===== src/rtl/bit_index_serializer_if.sv =====
// Request/beat bus for bit_index_serializer.
// Handshake rule (both channels): a transfer happens on a rising clk edge
// where valid and ready are both 1. A source holds valid and its payload
// stable until that transfer; ready may change at any time and never waits on
// the same channel's next valid.
interface bit_index_serializer_if;
  logic       in_valid;
  logic       in_ready;
  logic [3:0] in_data;
  logic       out_valid;
  logic       out_ready;
  logic [1:0] out_pos;
  logic [1:0] out_seq;
  logic       out_last;
  logic       out_empty;

  // Upstream producer and downstream consumer side, seen from outside the block
  modport master (
    output in_valid, in_data, out_ready,
    input  in_ready, out_valid, out_pos, out_seq, out_last, out_empty
  );

  // The serializer itself
  modport slave (
    input  in_valid, in_data, out_ready,
    output in_ready, out_valid, out_pos, out_seq, out_last, out_empty
  );
endinterface


===== src/rtl/bit_index_serializer.sv =====
// Turns a 4-bit request vector into one beat per set bit, lowest index first.
// Each beat carries the bit index, a beat number and a last flag. A new vector
// may be accepted in the same cycle the previous vector's last beat leaves.
module bit_index_serializer #(
  parameter bit EMIT_EMPTY = 1'b0
) (
  input  logic                         clk,
  input  logic                         resetn,
  bit_index_serializer_if.slave        bus,
  output logic                         busy,
  output logic [0:0]                   dbg_state
);

  localparam logic [0:0] ST_IDLE = 1'b0;
  localparam logic [0:0] ST_EMIT = 1'b1;

  logic [0:0] state_q, state_d;
  logic [3:0] mask_q, mask_d;
  logic [1:0] seq_q, seq_d;
  logic       empty_q, empty_d;

  logic [3:0] mask_minus_one;
  logic [1:0] low_pos;
  logic       single_bit;
  logic       out_fire;
  logic       in_fire;

  // Lowest set bit of the remaining mask, and whether only one bit remains
  always_comb begin
    mask_minus_one = mask_q - 4'd1;
    single_bit     = (mask_q != 4'd0) && ((mask_q & mask_minus_one) == 4'd0);
    low_pos        = 2'd0;
    if (mask_q[0])      low_pos = 2'd0;
    else if (mask_q[1]) low_pos = 2'd1;
    else if (mask_q[2]) low_pos = 2'd2;
    else if (mask_q[3]) low_pos = 2'd3;
  end

  // Outputs are pure decodes of the registers; in_ready also looks through to
  // a last-beat handshake so back-to-back vectors need no idle cycle
  always_comb begin
    bus.out_valid = (state_q == ST_EMIT);
    bus.out_pos   = low_pos;
    bus.out_seq   = seq_q;
    bus.out_last  = empty_q | single_bit;
    bus.out_empty = empty_q;
    busy          = (state_q == ST_EMIT);
    dbg_state     = state_q;
    out_fire      = bus.out_valid & bus.out_ready;
    bus.in_ready  = (state_q == ST_IDLE) | (out_fire & bus.out_last);
    in_fire       = bus.in_valid & bus.in_ready;
  end

  // Next-state: beat consumption first, then a same-cycle accept overrides it
  always_comb begin
    state_d = state_q;
    mask_d  = mask_q;
    seq_d   = seq_q;
    empty_d = empty_q;

    if (out_fire) begin
      if (bus.out_last) begin
        state_d = ST_IDLE;
        mask_d  = 4'd0;
        seq_d   = 2'd0;
        empty_d = 1'b0;
      end else begin
        mask_d = mask_q & mask_minus_one;
        seq_d  = seq_q + 2'd1;
      end
    end

    if (in_fire) begin
      seq_d = 2'd0;
      if (bus.in_data != 4'd0) begin
        state_d = ST_EMIT;
        mask_d  = bus.in_data;
        empty_d = 1'b0;
      end else if (EMIT_EMPTY) begin
        state_d = ST_EMIT;
        mask_d  = 4'd0;
        empty_d = 1'b1;
      end else begin
        // Empty vector swallowed: nothing to emit
        state_d = ST_IDLE;
        mask_d  = 4'd0;
        empty_d = 1'b0;
      end
    end
  end

  // State registers; reset discards any vector in flight
  always_ff @(posedge clk or negedge resetn) begin
    if (!resetn) begin
      state_q <= ST_IDLE;
      mask_q  <= 4'd0;
      seq_q   <= 2'd0;
      empty_q <= 1'b0;
    end else begin
      state_q <= state_d;
      mask_q  <= mask_d;
      seq_q   <= seq_d;
      empty_q <= empty_d;
    end
  end

endmodule


===== src/flat_wrapper.sv =====
// flat-port wrapper written by rule: the top's interface ports become plain ports
module bit_index_serializer_flat 
#(
  parameter bit EMIT_EMPTY = 1'b0
)
  (clk, resetn, busy, dbg_state, bus_in_valid, bus_in_data, bus_out_ready, bus_in_ready, bus_out_valid, bus_out_pos, bus_out_seq, bus_out_last, bus_out_empty);
  bit_index_serializer_if bus_i ();
  input  logic clk;
  input  logic resetn;
  output logic busy;
  output logic [0:0] dbg_state;
  input wire logic [$bits(bus_i.in_valid)-1:0] bus_in_valid;
  input wire logic [$bits(bus_i.in_data)-1:0] bus_in_data;
  input wire logic [$bits(bus_i.out_ready)-1:0] bus_out_ready;
  output wire logic [$bits(bus_i.in_ready)-1:0] bus_in_ready;
  output wire logic [$bits(bus_i.out_valid)-1:0] bus_out_valid;
  output wire logic [$bits(bus_i.out_pos)-1:0] bus_out_pos;
  output wire logic [$bits(bus_i.out_seq)-1:0] bus_out_seq;
  output wire logic [$bits(bus_i.out_last)-1:0] bus_out_last;
  output wire logic [$bits(bus_i.out_empty)-1:0] bus_out_empty;
  assign bus_i.in_valid = bus_in_valid;
  assign bus_i.in_data = bus_in_data;
  assign bus_i.out_ready = bus_out_ready;
  assign bus_in_ready = bus_i.in_ready;
  assign bus_out_valid = bus_i.out_valid;
  assign bus_out_pos = bus_i.out_pos;
  assign bus_out_seq = bus_i.out_seq;
  assign bus_out_last = bus_i.out_last;
  assign bus_out_empty = bus_i.out_empty;
  bit_index_serializer #(.EMIT_EMPTY(EMIT_EMPTY)) u_core (.clk(clk), .resetn(resetn), .bus(bus_i), .busy(busy), .dbg_state(dbg_state));
endmodule

===== config.mk =====
export PLATFORM = ihp-sg13g2
export DESIGN_NAME = bit_index_serializer_flat
export DESIGN_NICKNAME = d
export VERILOG_FILES = /design/src/rtl/bit_index_serializer_if.sv /design/src/rtl/bit_index_serializer.sv /design/src/flat_wrapper.sv
export SDC_FILE = /design/constraint.sdc
export NUM_CORES = 1
export LEC_CHECK = 0
export ABC_AREA = 1
export BUFFER_PORTS_ARGS = -buffer_cell sg13g2_buf_4
export CAP_MARGIN = 20
export CORE_AREA = 22 22 85 88
export CTS_CLUSTER_SIZE = 8
export DETAILED_ROUTE_END_ITERATION = 12
export DIE_AREA = 0 0 107 110
export SLEW_MARGIN = 10
export SYNTH_ARGS = -nofsm -noshare
export SYNTH_HDL_FRONTEND = slang
export SYNTH_SLANG_ARGS = --single-unit

===== constraint.sdc =====
create_clock -name clk -period 1 [get_ports clk]
set_input_delay 0.15 -clock clk [delete_from_list [all_inputs] [get_ports clk]]
set_output_delay 0.15 -clock clk [all_outputs]
set_load 0.05 [all_outputs]

==> summary.txt, run 1 <==
Status
  – Status: complete, but fails checks
  – Failing checks: negative setup slack

Setup path
  – Worst reg2reg endpoint: u_core.bus.out_seq[1]
  – Worst r2r src: u_core.mask_q[0]
  – Reg2Reg Setup Slack: -60 ps
  – Slowest cell delay on critical path: between 200 and 250 ps
  – Cell Chain, Critical Path: nor2_2, nand2_2, a21oi_2, nand3_1, nand2_2, nand2_2, buf_1, nand2_1, a21oi_1
  – Startpoint type of the worst setup path: flip-flop
  – Slowest library cell on the worst path: dfrbpq_2
  – CP arrival: about 1100 ps
  – CP Max Fanout: 6
  – Worst R2R Path Depth: 9
  – Critical Path RT: just over 1000 ps
  – Worst setup EP type: flip-flop
  – CP Class: reg2reg
  – Cell repeated most along the worst path: nand2_2

Cells and area
  – # diodes: 0
  – Final nets: 103
  – Post-layout instance area: ~1200 sq um
  – Share of cells above drive strength 1: 0.3191
  – Area Overhead vs Synth: 45.37%
  – Post-Layout Cell Count: 94

Placed design
  – RD Place Congestion: roughly 0.5
  – Port buffer count: 16
  – Placed cell area: roughly 1000 sq um
  – HPWL after detailed placement: roughly 1.5 mm
  – Post-Place Cells: 79
  – Setup slack after placement: -5.078 ps

Clocking
  – Clock Latency Late Sink: ~160 ps
  – CTS Buf Count: 3
  – Clk root buf: buf_2
  – CTS tree: built
  – CTS Hold Bufs: 0
  – Clk slew on worst S/H paths: roughly 50 ps
  – H-tree levels: 1
  – Clk sinks: 7
  – Worst-case clock buffer depth: 2

Floorplan
  – Core area: approximately 4000 sq um
  – Tapcells: 0
  – Num rows: 17
  – Die ar.: 11770 sq um
  – Die height: between 100 and 150 um
  – Starting Density: 0.1989
  – Die width: between 100 and 150 um
  – I/O Pins: 18

Drt
  – 1st-iter DRT viols: 20
  – Post-route ant nets: 0
  – TritonRoute pass-1 iters: 4
  – Metal2 wire length: between 1 and 1.5 mm
  – Via count: 495
  – WL Metal4: roughly 47 um
  – Residual DRC count: 0
  – Routed wire length: 1.998 mm
  – Routed wire per std cell: 21.26 um
  – Vias per cell: between 5 and 6
  – WL Metal3: 746 um

Yosys
  – Cell Area, Synth: 803.8 sq um
  – Seq cells post-synth: 7
  – Synth area leader: dfrbpq_1
  – Post-synthesis sequential area ratio: 0.4266
  – Cell with the most instances after synthesis: nand2_1
  – Netlist cell types: 15
  – Share of the synthesized area in the top cell type: 0.4266
  – Commonest cells in the netlist: nand2_1, inv_1, nand3_1, dfrbpq_1, o21ai_1
  – Main area contributors after synthesis: dfrbpq_1, nand2_1, nand3_1
  – Syn_area_per_cell: 12.56 sq um
  – Syn Inst Count: 64
  – YS warnings: 1
  – Syn Nets: a little over 70
  – Main synth FF type: dfrbpq_1

Global routing
  – Gr ovfl total: 0
  – Total Routing Usage GR: 0.02516
  – First-pass GRT wire length: between 3 and 4 mm
  – Vias in the first global route: 494
  – Antenna violations before repair: 0
  – Largest net degree at the start of global routing: 8

STA
  – Final worst slack: -61.65 ps
  – Slew @ Worst Pin: roughly 140 ps
  – Max Slew Vio Count: 0
  – Final setup vio count: 8
  – Setup TNS: -367.8 ps
  – Fin crit share: 1.062
  – Final hold vios: 0
  – Skew final: between 7 and 8 ps
  – Fmax: 941.9 MHz
  – Max-fanout violation count: 0
  – RSZ-0062 raised after global routing: yes
  – Final worst hold slack: 171.6 ps
  – Worst relative slew slack: 0.9436
  – Post-route minimum period: around 1100 ps

Pwr
  – Power Dens Cells: ~1700 nW/um^2
  – Pleak: ~0.18 uW
  – Peak supply drop: 0.01194 V

Hold path
  – End of the worst hold path: u_core.mask_q[0]
  – Hold Crit Class: in2reg
  – HP Start: bus_in_data[0]
  – Hold-critical path depth: 3

Flow run
  – MaxCap Viol Count: 0
flip-flops by register name, summed over array words and instances, names as in the netlist:
| name | cells |
|---|---|
| u_core.bus.out_seq | 2 |
| u_core.bus.out_valid | 1 |
| u_core.mask_q | 4 |
through the flow:
| stage | total power (uW) | util |
|---|---|---|
| 2_1_floorplan | 1330 | - |
| 3_3_place_gp | 1692 | 0.2555 |
| 3_5_place_dp | 1702 | 0.2555 |
| 4_1_cts | 1944 | 0.2797 |
| 5_1_grt | 2109 | 0.2892 |
| 6_report | 1987 | 0.2892 |
layer usage:
layer | vias to the layer above | share of wire | GRT usage
Metal3 | 10 | 0.37 | 0.03248
Metal2 | 222 | 0.60 | 0.07271
Metal5 | - | 0 | 0
Metal4 | 0 | 0.024 | 0
Metal1 | 263 | - | -
power breakdown:
group	total [uW]	switching, uW	internal, uW
logic	1210	732	481
clock network	130	67.5	62.3
registers	645	85.0	560
total	1990	884	1100
cell usage in the layout (no fill, tap or decap), types with 2 or more instances in the layout:
master	instances
a21oi_1	3
o21ai_1	5
buf_2	4
nand3_1	8
dfrbpq_2	3
nand2_2	4
inv_1	11
buf_4	14
buf_8	2
nand2_1	14
nor2_1	3
buf_1	12
dfrbpq_1	4
repair_timing:
action / CTS / global route
pin swaps: 4 / 2
setup buffers: 7 / 6
cloned: 0 / 0
endpoints found under the setup margin: 5 / 9
gates resized for setup: 4 / 1
logic make-up after synthesis:
group           synth area share
simple gates              0.3363
buf+inv                   0.1016
compound gates            0.1084
flops                     0.4266
xor+xnor                 0.01806
other cells             0.009029
final cells by class:
class	instances	area [sq um]
fillers	294	2872
clock inverters	1	5.443
tie cells	1	7.258
multi-input cells	42	372.0
flip-flops and latches	7	348.4
clock buffers	3	27.22
inverters	11	61.69
repair buffers	29	346.6
worst max-delay path, delay by kind of cell, from the launching register on:
kind / cells / cell delay [ps]
AOI/OAI and AO/OA: 2 / 140
DFF: 1 / 210
buffers and inverters: 1 / 100
and+or+nand+nor: 6 / 480
how the worst max path moves through the flow:
stage / endpoint / slack (ps) / depth (start not counted) / from
after global placement: u_core.mask_q[2] / 30 / 9 / u_core.mask_q[0]
after CTS: bus_out_last / -40 / 6 / u_core.mask_q[0]
after detailed placement: u_core.mask_q[2] / -5 / 9 / u_core.mask_q[2]
after global routing: u_core.mask_q[1] / -150 / 9 / u_core.mask_q[0]
final: u_core.bus.out_seq[1] / -60 / 9 / u_core.mask_q[0]
after floorplan: u_core.mask_q[2] / -7 / 9 / u_core.mask_q[0]
No activity file was read; power rests on OpenSTA's default activity.
==> run 2, diff against run 1 <==
--- a/config.mk
+++ b/config.mk
@@ -12,6 +12,8 @@
 export CTS_CLUSTER_SIZE = 8
 export DETAILED_ROUTE_END_ITERATION = 12
 export DIE_AREA = 0 0 107 110
+export PLACE_DENSITY = 0.45
+export SKIP_LAST_GASP = 1
 export SLEW_MARGIN = 10
 export SYNTH_ARGS = -nofsm -noshare
 export SYNTH_HDL_FRONTEND = slang
==> run 2 against run 1 <==
The run still ends with negative setup slack unresolved; die area unchanged; flip-flop and latch count stayed put; combinational power increased by 7%; critical endpoint is now bus_in_ready; critical path depth is 2 lower; cell count unchanged; core utilization grew 0.67 points; routed wire length is 3.2% lower; clock power about the same; sequential share of layout area shrank 0.83 points; hold slack worse by 2.8 ps.
==> summary.txt, run 2 (synthesized netlist as in run 1, its figures left out) <==
Status
  – Status: complete, but fails checks
  – Failing checks: negative setup slack

Drt
  – Post-route ant nets: 0 (unchanged)
  – Routed wire per std cell: 20.59 um (-3.2%)
  – 1st-iter DRT viols: 13 (-35%)
  – Vias per cell: 4.957 (-5.9%)
  – Via count: 466 (-5.9%)
  – Residual DRC count: 0 (unchanged)
  – TritonRoute pass-1 iters: 3 (-1)
  – Routed wire length: 1.935 mm (-3.2%)

Placed design
  – RD Place Congestion: 0.5021 (unchanged)
  – HPWL after detailed placement: 1.513 mm (-0.19%)
  – Port buffer count: 16 (unchanged)
  – Setup slack after placement: -11.15 ps (-6.070 ps)

Clocking
  – H-tree levels: 1 (unchanged)
  – CTS Hold Bufs: 0 (unchanged)
  – CTS Buf Count: 3 (unchanged)
  – Clock Latency Late Sink: 150 ps (about the same)
  – CTS tree: built
  – Worst-case clock buffer depth: 2 (unchanged)
  – Clk root buf: buf_2
  – Clk slew on worst S/H paths: 50 ps (about the same)
  – Clk sinks: 7 (unchanged)

Setup path
  – Critical Path RT: 850 ps (-180 ps)
  – CP Class: reg2out
  – Startpoint type of the worst setup path: flip-flop
  – CP Max Fanout: 4 (-2)
  – CP arrival: 930 ps (-160 ps)
  – Worst setup EP type: output port

Floorplan
  – Starting Density: 0.1989 (unchanged)
  – Tapcells: 0 (unchanged)
  – I/O Pins: 18 (unchanged)
  – Die width: 107 um (unchanged)
  – Die ar.: 11770 sq um (unchanged)
  – Core area: 4041 sq um (unchanged)
  – Die height: 110 um (unchanged)
  – Num rows: 17 (unchanged)

STA
  – Fin crit share: 1.076 (+0.01465)
  – Post-route minimum period: 1076 ps (+14.65 ps)
  – Fmax: 929.1 MHz (-1.4%)
  – Slew @ Worst Pin: 303.3 ps (+161.8 ps)
  – Final worst slack: -76.30 ps (-14.65 ps)
  – Final hold vios: 0 (unchanged)
  – Final worst hold slack: 168.8 ps (-2.812 ps)
  – RSZ-0062 raised after global routing: yes
  – Max-fanout violation count: 0 (unchanged)
  – Max Slew Vio Count: 0 (unchanged)
  – Final setup vio count: 8 (unchanged)
  – Skew final: 2.055 ps (-5.231 ps)
  – Worst relative slew slack: 0.8791 (-0.06452)

Cells and area
  – Commonest non-fill, non-tap cell in the layout: buf_4
  – Biggest register: u_core.mask_q
  – Area Overhead vs Synth: 48.76%
  – Commonest non-fill, non-tap cells in the layout: buf_4, nand2_1, inv_1
  – Max FFs per register: 4 (unchanged)
  – Share of cells above drive strength 1: 0.3511 (+0.03191)
  – Filler Cell Count: 285 (-3.1%)
  – # diodes: 0 (unchanged)
  – Final nets: 103 (unchanged)

Hold path
  – Hold Crit Class: in2reg

Pwr
  – Clock Power Share: 0.064 (about the same)
  – Peak supply drop: 0.008072 V (-32%)
  – Power Total: 2050 uW (+3.1%)
  – Comb power frac: 0.632 (+0.022)
  – Int Power: 1174 uW (+6.4%)
  – Sw Ratio: 0.4272 (-0.01767)
  – Pleak: 0.1836 uW (+0.29%)
  – Power Dens Cells: 1714 nW/um^2 (+0.80%)
  – Switch Pwr: 875.8 uW (-0.95%)
  – Share of power burned in registers: 0.305 (-0.020)

Global routing
  – Total Routing Usage GR: 0.02489 (-0.0002696)
  – Gr ovfl total: 0 (unchanged)
  – Largest net degree at the start of global routing: 8 (unchanged)
  – First-pass GRT wire length: 3.024 mm (-0.92%)
  – Vias in the first global route: 492 (-0.40%)
  – Antenna violations before repair: 0 (unchanged)

Flow run
  – MaxCap Viol Count: 0 (unchanged)
==> run 2: per-layer routing <==
layer | wire (um) | part of all wire | vias to the layer above | global-route usage
Metal5 | 0 | 0 | - | 0
Metal4 | 31 | 0.016 | 0 | 0
Metal3 | 947 | 0.49 | 4 | 0.04427
Metal2 | 956 | 0.49 | 200 | 0.05637
Metal1 | - | - | 262 | -
==> run 2: final timing paths <==
kind | from | slack (ps) | cells past startpoint | endpoint
worst max-delay path | u_core.mask_q[0] | -80 | 7 | bus_in_ready
worst min-delay path | bus_in_data[0] | 170 | 3 | u_core.mask_q[0]
worst max register to register | u_core.mask_q[1] | -60 | 10 | u_core.mask_q[3]
worst min register to register | u_core.bus.out_seq[0] | 320 | 2 | u_core.bus.out_seq[0]
max in group asynchronous | resetn | 770 | 1 | u_core.mask_q[2]
min in group asynchronous | resetn | 210 | 1 | u_core.bus.out_seq[1]
==> run 2: per-stage QoR <==
step	cell area, sq um	setup TNS (ps)	instances	utilization
global route	1196	-1277	94	0.2959
finish	1196	-430.4	94	0.2959
global placement	1047	-8.173	81	0.2591
detailed placement	1047	-12.65	81	0.2591
CTS	1132	-410.9	90	0.2802
floorplan	807.4	-20.86	64	-
==> run 2: final cells by class <==
class / count / area (sq um) / share of cell area
Sequential cell: 7 / 346.6 / 0.2898
Multi-Input combinational cell: 42 / 375.6 / 0.3141
Inverter: 11 / 61.69 / 0.05159
Timing Repair Buffer: 29 / 372.0 / 0.3111
Clock buffer: 3 / 27.22 / 0.02276
Tie cell: 1 / 7.258 / 0.006070
Clock inverter: 1 / 5.443 / 0.004552
==> run 2: critical path: stages (launching register included) <==
cell and delay (ps):
dfrbpq_2 200, buf_2 80, o21ai_1 120, nand2_2 70
nand3_1 50, nand2_2 70, buf_2 90, buf_8 90
==> run 2: timing repair <==
| item | in CTS | in global routing |
|---|---|---|
| pin swaps | 5 | 4 |
| resized for setup | 5 | 3 |
| cloned | 0 | 0 |
| endpoints found under the setup margin | 5 | 8 |
| setup buffers | 5 | 4 |
==> run 2: power groups by stage <==
stage	logic, uW	clock network, uW	registers, uW
5_1_grt	1410	155	634
4_1_cts	1170	139	626
3_3_place_gp	1090	0	632
6_report	1300	130	624
2_1_floorplan	616	0	714
3_5_place_dp	1090	0	632
==> run 3, diff against run 2 <==
--- a/config.mk
+++ b/config.mk
@@ -12,9 +12,10 @@
 export CTS_CLUSTER_SIZE = 8
 export DETAILED_ROUTE_END_ITERATION = 12
 export DIE_AREA = 0 0 107 110
-export PLACE_DENSITY = 0.45
+export PLACE_DENSITY = 0.46
 export SKIP_LAST_GASP = 1
 export SLEW_MARGIN = 10
 export SYNTH_ARGS = -nofsm -noshare
 export SYNTH_HDL_FRONTEND = slang
 export SYNTH_SLANG_ARGS = --single-unit
+export TNS_END_PERCENT = 50
==> constraint.sdc (replaced) <==
create_clock -name clk -period 0.96 [get_ports clk]
set_input_delay 0.144 -clock clk [delete_from_list [all_inputs] [get_ports clk]]
set_output_delay 0.144 -clock clk [all_outputs]
set_load 0.05 [all_outputs]
==> run 3 against run 2 <==
Core utilization increased by 3.4 points; via count increased by 17%; clock skew increased by 2.6 ps; highest routed layer unchanged; largest power group unchanged; setup slack got worse by 13 ps; combinational power increased by 16%; cell count increased by 23%; register-to-register slack about the same; largest cell class is now buffers; total power increased by 12%; clock-buffer cell count unchanged; the flow still finishes with violations (negative setup slack).
==> summary.txt, run 3 (synthesized netlist as in run 1, its figures left out) <==
Pwr
  – Power Dens Cells: 1721 nW/um^2 (+0.39%)
  – Share of power burned in registers: 0.282 (-0.023)
  – Peak supply drop: 0.01055 V (+31%)
  – Sw Ratio: 0.4263 (-0.0008998)
  – Switch Pwr: 977.2 uW (+12%)
  – Pleak: 0.1745 uW (-4.9%)
  – Clock Power Share: 0.059 (-0.005)
  – Comb power frac: 0.659 (+0.027)
  – Int Power: 1315 uW (+12%)

Placed design
  – Setup slack after placement: -49.68 ps (-38.53 ps)
  – RD Place Congestion: 0.5051 (+0.60%)
  – Placed cell area: 1141 sq um (+9.0%)
  – Post-Place Cells: 94 (+16%)
  – HPWL after detailed placement: 1.526 mm (+0.83%)
  – Port buffer count: 16 (unchanged)

Cells and area
  – Commonest non-fill, non-tap cells in the layout: buf_1, buf_4, nand2_1
  – Filler Cell Count: 285 (unchanged)
  – Post-Layout Cell Count: 116 (+23%)
  – Post-layout instance area: 1332 sq um (+11%)
  – Storage element area: 346.6 sq um (unchanged)
  – # diodes: 0 (unchanged)
  – Final nets: 125 (+21%)
  – Area of the multi-input gates: 375.6 sq um (unchanged)
  – Biggest register: u_core.mask_q
  – Max FFs per register: 4 (unchanged)
  – Commonest non-fill, non-tap cell in the layout: buf_1
  – Share of cells above drive strength 1: 0.2672 (-0.08382)
  – Area Overhead vs Synth: 65.69%

Floorplan
  – Die width: 107 um (unchanged)
  – Die height: 110 um (unchanged)
  – I/O Pins: 18 (unchanged)
  – Starting Density: 0.1989 (unchanged)
  – Tapcells: 0 (unchanged)
  – Num rows: 17 (unchanged)
  – Die ar.: 11770 sq um (unchanged)
  – Core area: 4041 sq um (unchanged)

Clocking
  – Clk root buf: buf_2
  – Clock Latency Late Sink: 150 ps (about the same)
  – Clk sinks: 7 (unchanged)
  – CTS tree: built
  – CTS Buf Count: 3 (unchanged)
  – Clk slew on worst S/H paths: 50 ps (about the same)
  – CTS Hold Bufs: 0 (unchanged)
  – H-tree levels: 1 (unchanged)
  – Worst-case clock buffer depth: 2 (unchanged)

Drt
  – TritonRoute pass-1 iters: 4 (+1)
  – Post-route ant nets: 0 (unchanged)
  – 1st-iter DRT viols: 23 (+10)
  – Routed wire length: 2.002 mm (+3.5%)
  – Vias per cell: 4.690 (-5.4%)
  – Residual DRC count: 0 (unchanged)
  – Routed wire per std cell: 17.26 um (-16%)
  – Metal2 wire length: 992 um (+3.8%)
  – WL Metal3: 967 um (+2.1%)
  – WL Metal4: 42 um (+35%)
  – Via count: 544 (+17%)

STA
  – Slew @ Worst Pin: 152.8 ps (-150.4 ps)
  – Worst relative slew slack: 0.9390 (+0.05999)
  – Post-route minimum period: approximately 1000 ps
  – RSZ-0062 raised after global routing: yes
  – Max-fanout violation count: 0 (unchanged)
  – Max Slew Vio Count: 0 (unchanged)
  – Skew final: 4.645 ps (+2.591 ps)
  – Fin crit share: 1.093
  – Fmax: ~950 MHz
  – Final worst slack: -88.81 ps (-12.51 ps)
  – Final worst hold slack: 163.1 ps (-5.711 ps)
  – Final setup vio count: 9 (+1)
  – Final hold vios: 0 (unchanged)

Global routing
  – Gr ovfl total: 0 (unchanged)
  – Vias in the first global route: 580 (+18%)
  – Largest net degree at the start of global routing: 8 (unchanged)
  – Total Routing Usage GR: 0.02759 (+0.002696)
  – Antenna violations before repair: 0 (unchanged)
  – First-pass GRT wire length: 3.456 mm (+14%)

Flow run
  – MaxCap Viol Count: 0 (unchanged)

Hold path
  – Hold Crit Class: in2reg

Setup path
  – CP Class: reg2out
  – CP Max Fanout: 4 (unchanged)
  – Critical Path RT: 820 ps (-30 ps)
  – Startpoint type of the worst setup path: flip-flop
  – Worst setup EP type: output port
  – CP arrival: 900 ps (-30 ps)

Status
  – Status: complete, but fails checks
  – Failing checks: negative setup slack
run 3: cell types whose count changed in the layout (fill, tap and decap cells not counted):
| cell | change |
|---|---|
| buf_1 | +24 |
| buf_4 | -1 |
| buf_8 | -1 |
run 3: layout make-up:
type                       count  share of cell area
inverter                      11             0.04632
sequential                     7              0.2602
tie                            1            0.005450
multi-input combinational     42              0.2820
clock buffer                   3             0.02044
timing repair buffer          51              0.3815
clock inverter                 1            0.004087
run 3: path summary, 6_finish.rpt:
kind,from,to,slack (ps),depth (start not counted)
max in group asynchronous,resetn,u_core.bus.out_seq[0],730,1
max,u_core.mask_q[1],bus_in_ready,-90,7
min,bus_in_data[0],u_core.mask_q[0],160,3
min reg2reg,u_core.bus.out_seq[0],u_core.bus.out_seq[0],320,2
min in group asynchronous,resetn,u_core.mask_q[0],200,1
max reg2reg,u_core.mask_q[1],u_core.bus.out_seq[1],-70,10
run 3: metal layers:
| layer | up-vias | part of all wire | global-route usage |
|---|---|---|---|
| Metal4 | 0 | 0.021 | 0 |
| Metal1 | 306 | - | - |
| Metal2 | 231 | 0.50 | 0.06577 |
| Metal3 | 7 | 0.48 | 0.04650 |
| Metal5 | - | 0 | 0 |
run 3: critical path, cell delays in order (launching register included):
cell and delay, ps:
dfrbpq_2 210, nor2_2 80, o21ai_1 90, nand2_2 50
nand3_1 100, nand2_2 50, buf_2 80, buf_8 80
run 3: through the flow:
stage | utilization | total power (uW) | setup TNS [ps]
5_1_grt | 0.3296 | 2478 | -1546
3_3_place_gp | 0.2824 | 1894 | -132.3
4_1_cts | 0.3256 | 2280 | -535.6
2_1_floorplan | - | 1385 | -173.8
3_5_place_dp | 0.2824 | 1895 | -131.7
6_report | 0.3296 | 2292 | -593.0
run 3: repair_timing:
item	4_1_cts	5_1_grt
resized for setup	5	1
pin swaps	3	1
setup buffers	16	2
endpoints found under the setup margin	6	11
run 3: power by group through the flow:
stage | registers, uW | logic [uW] | clock network (uW)
floorplan | 744 | 642 | 0
global placement | 655 | 1240 | 0
detailed placement | 656 | 1240 | 0
CTS | 647 | 1490 | 141
global route | 662 | 1660 | 154
finish | 646 | 1510 | 135
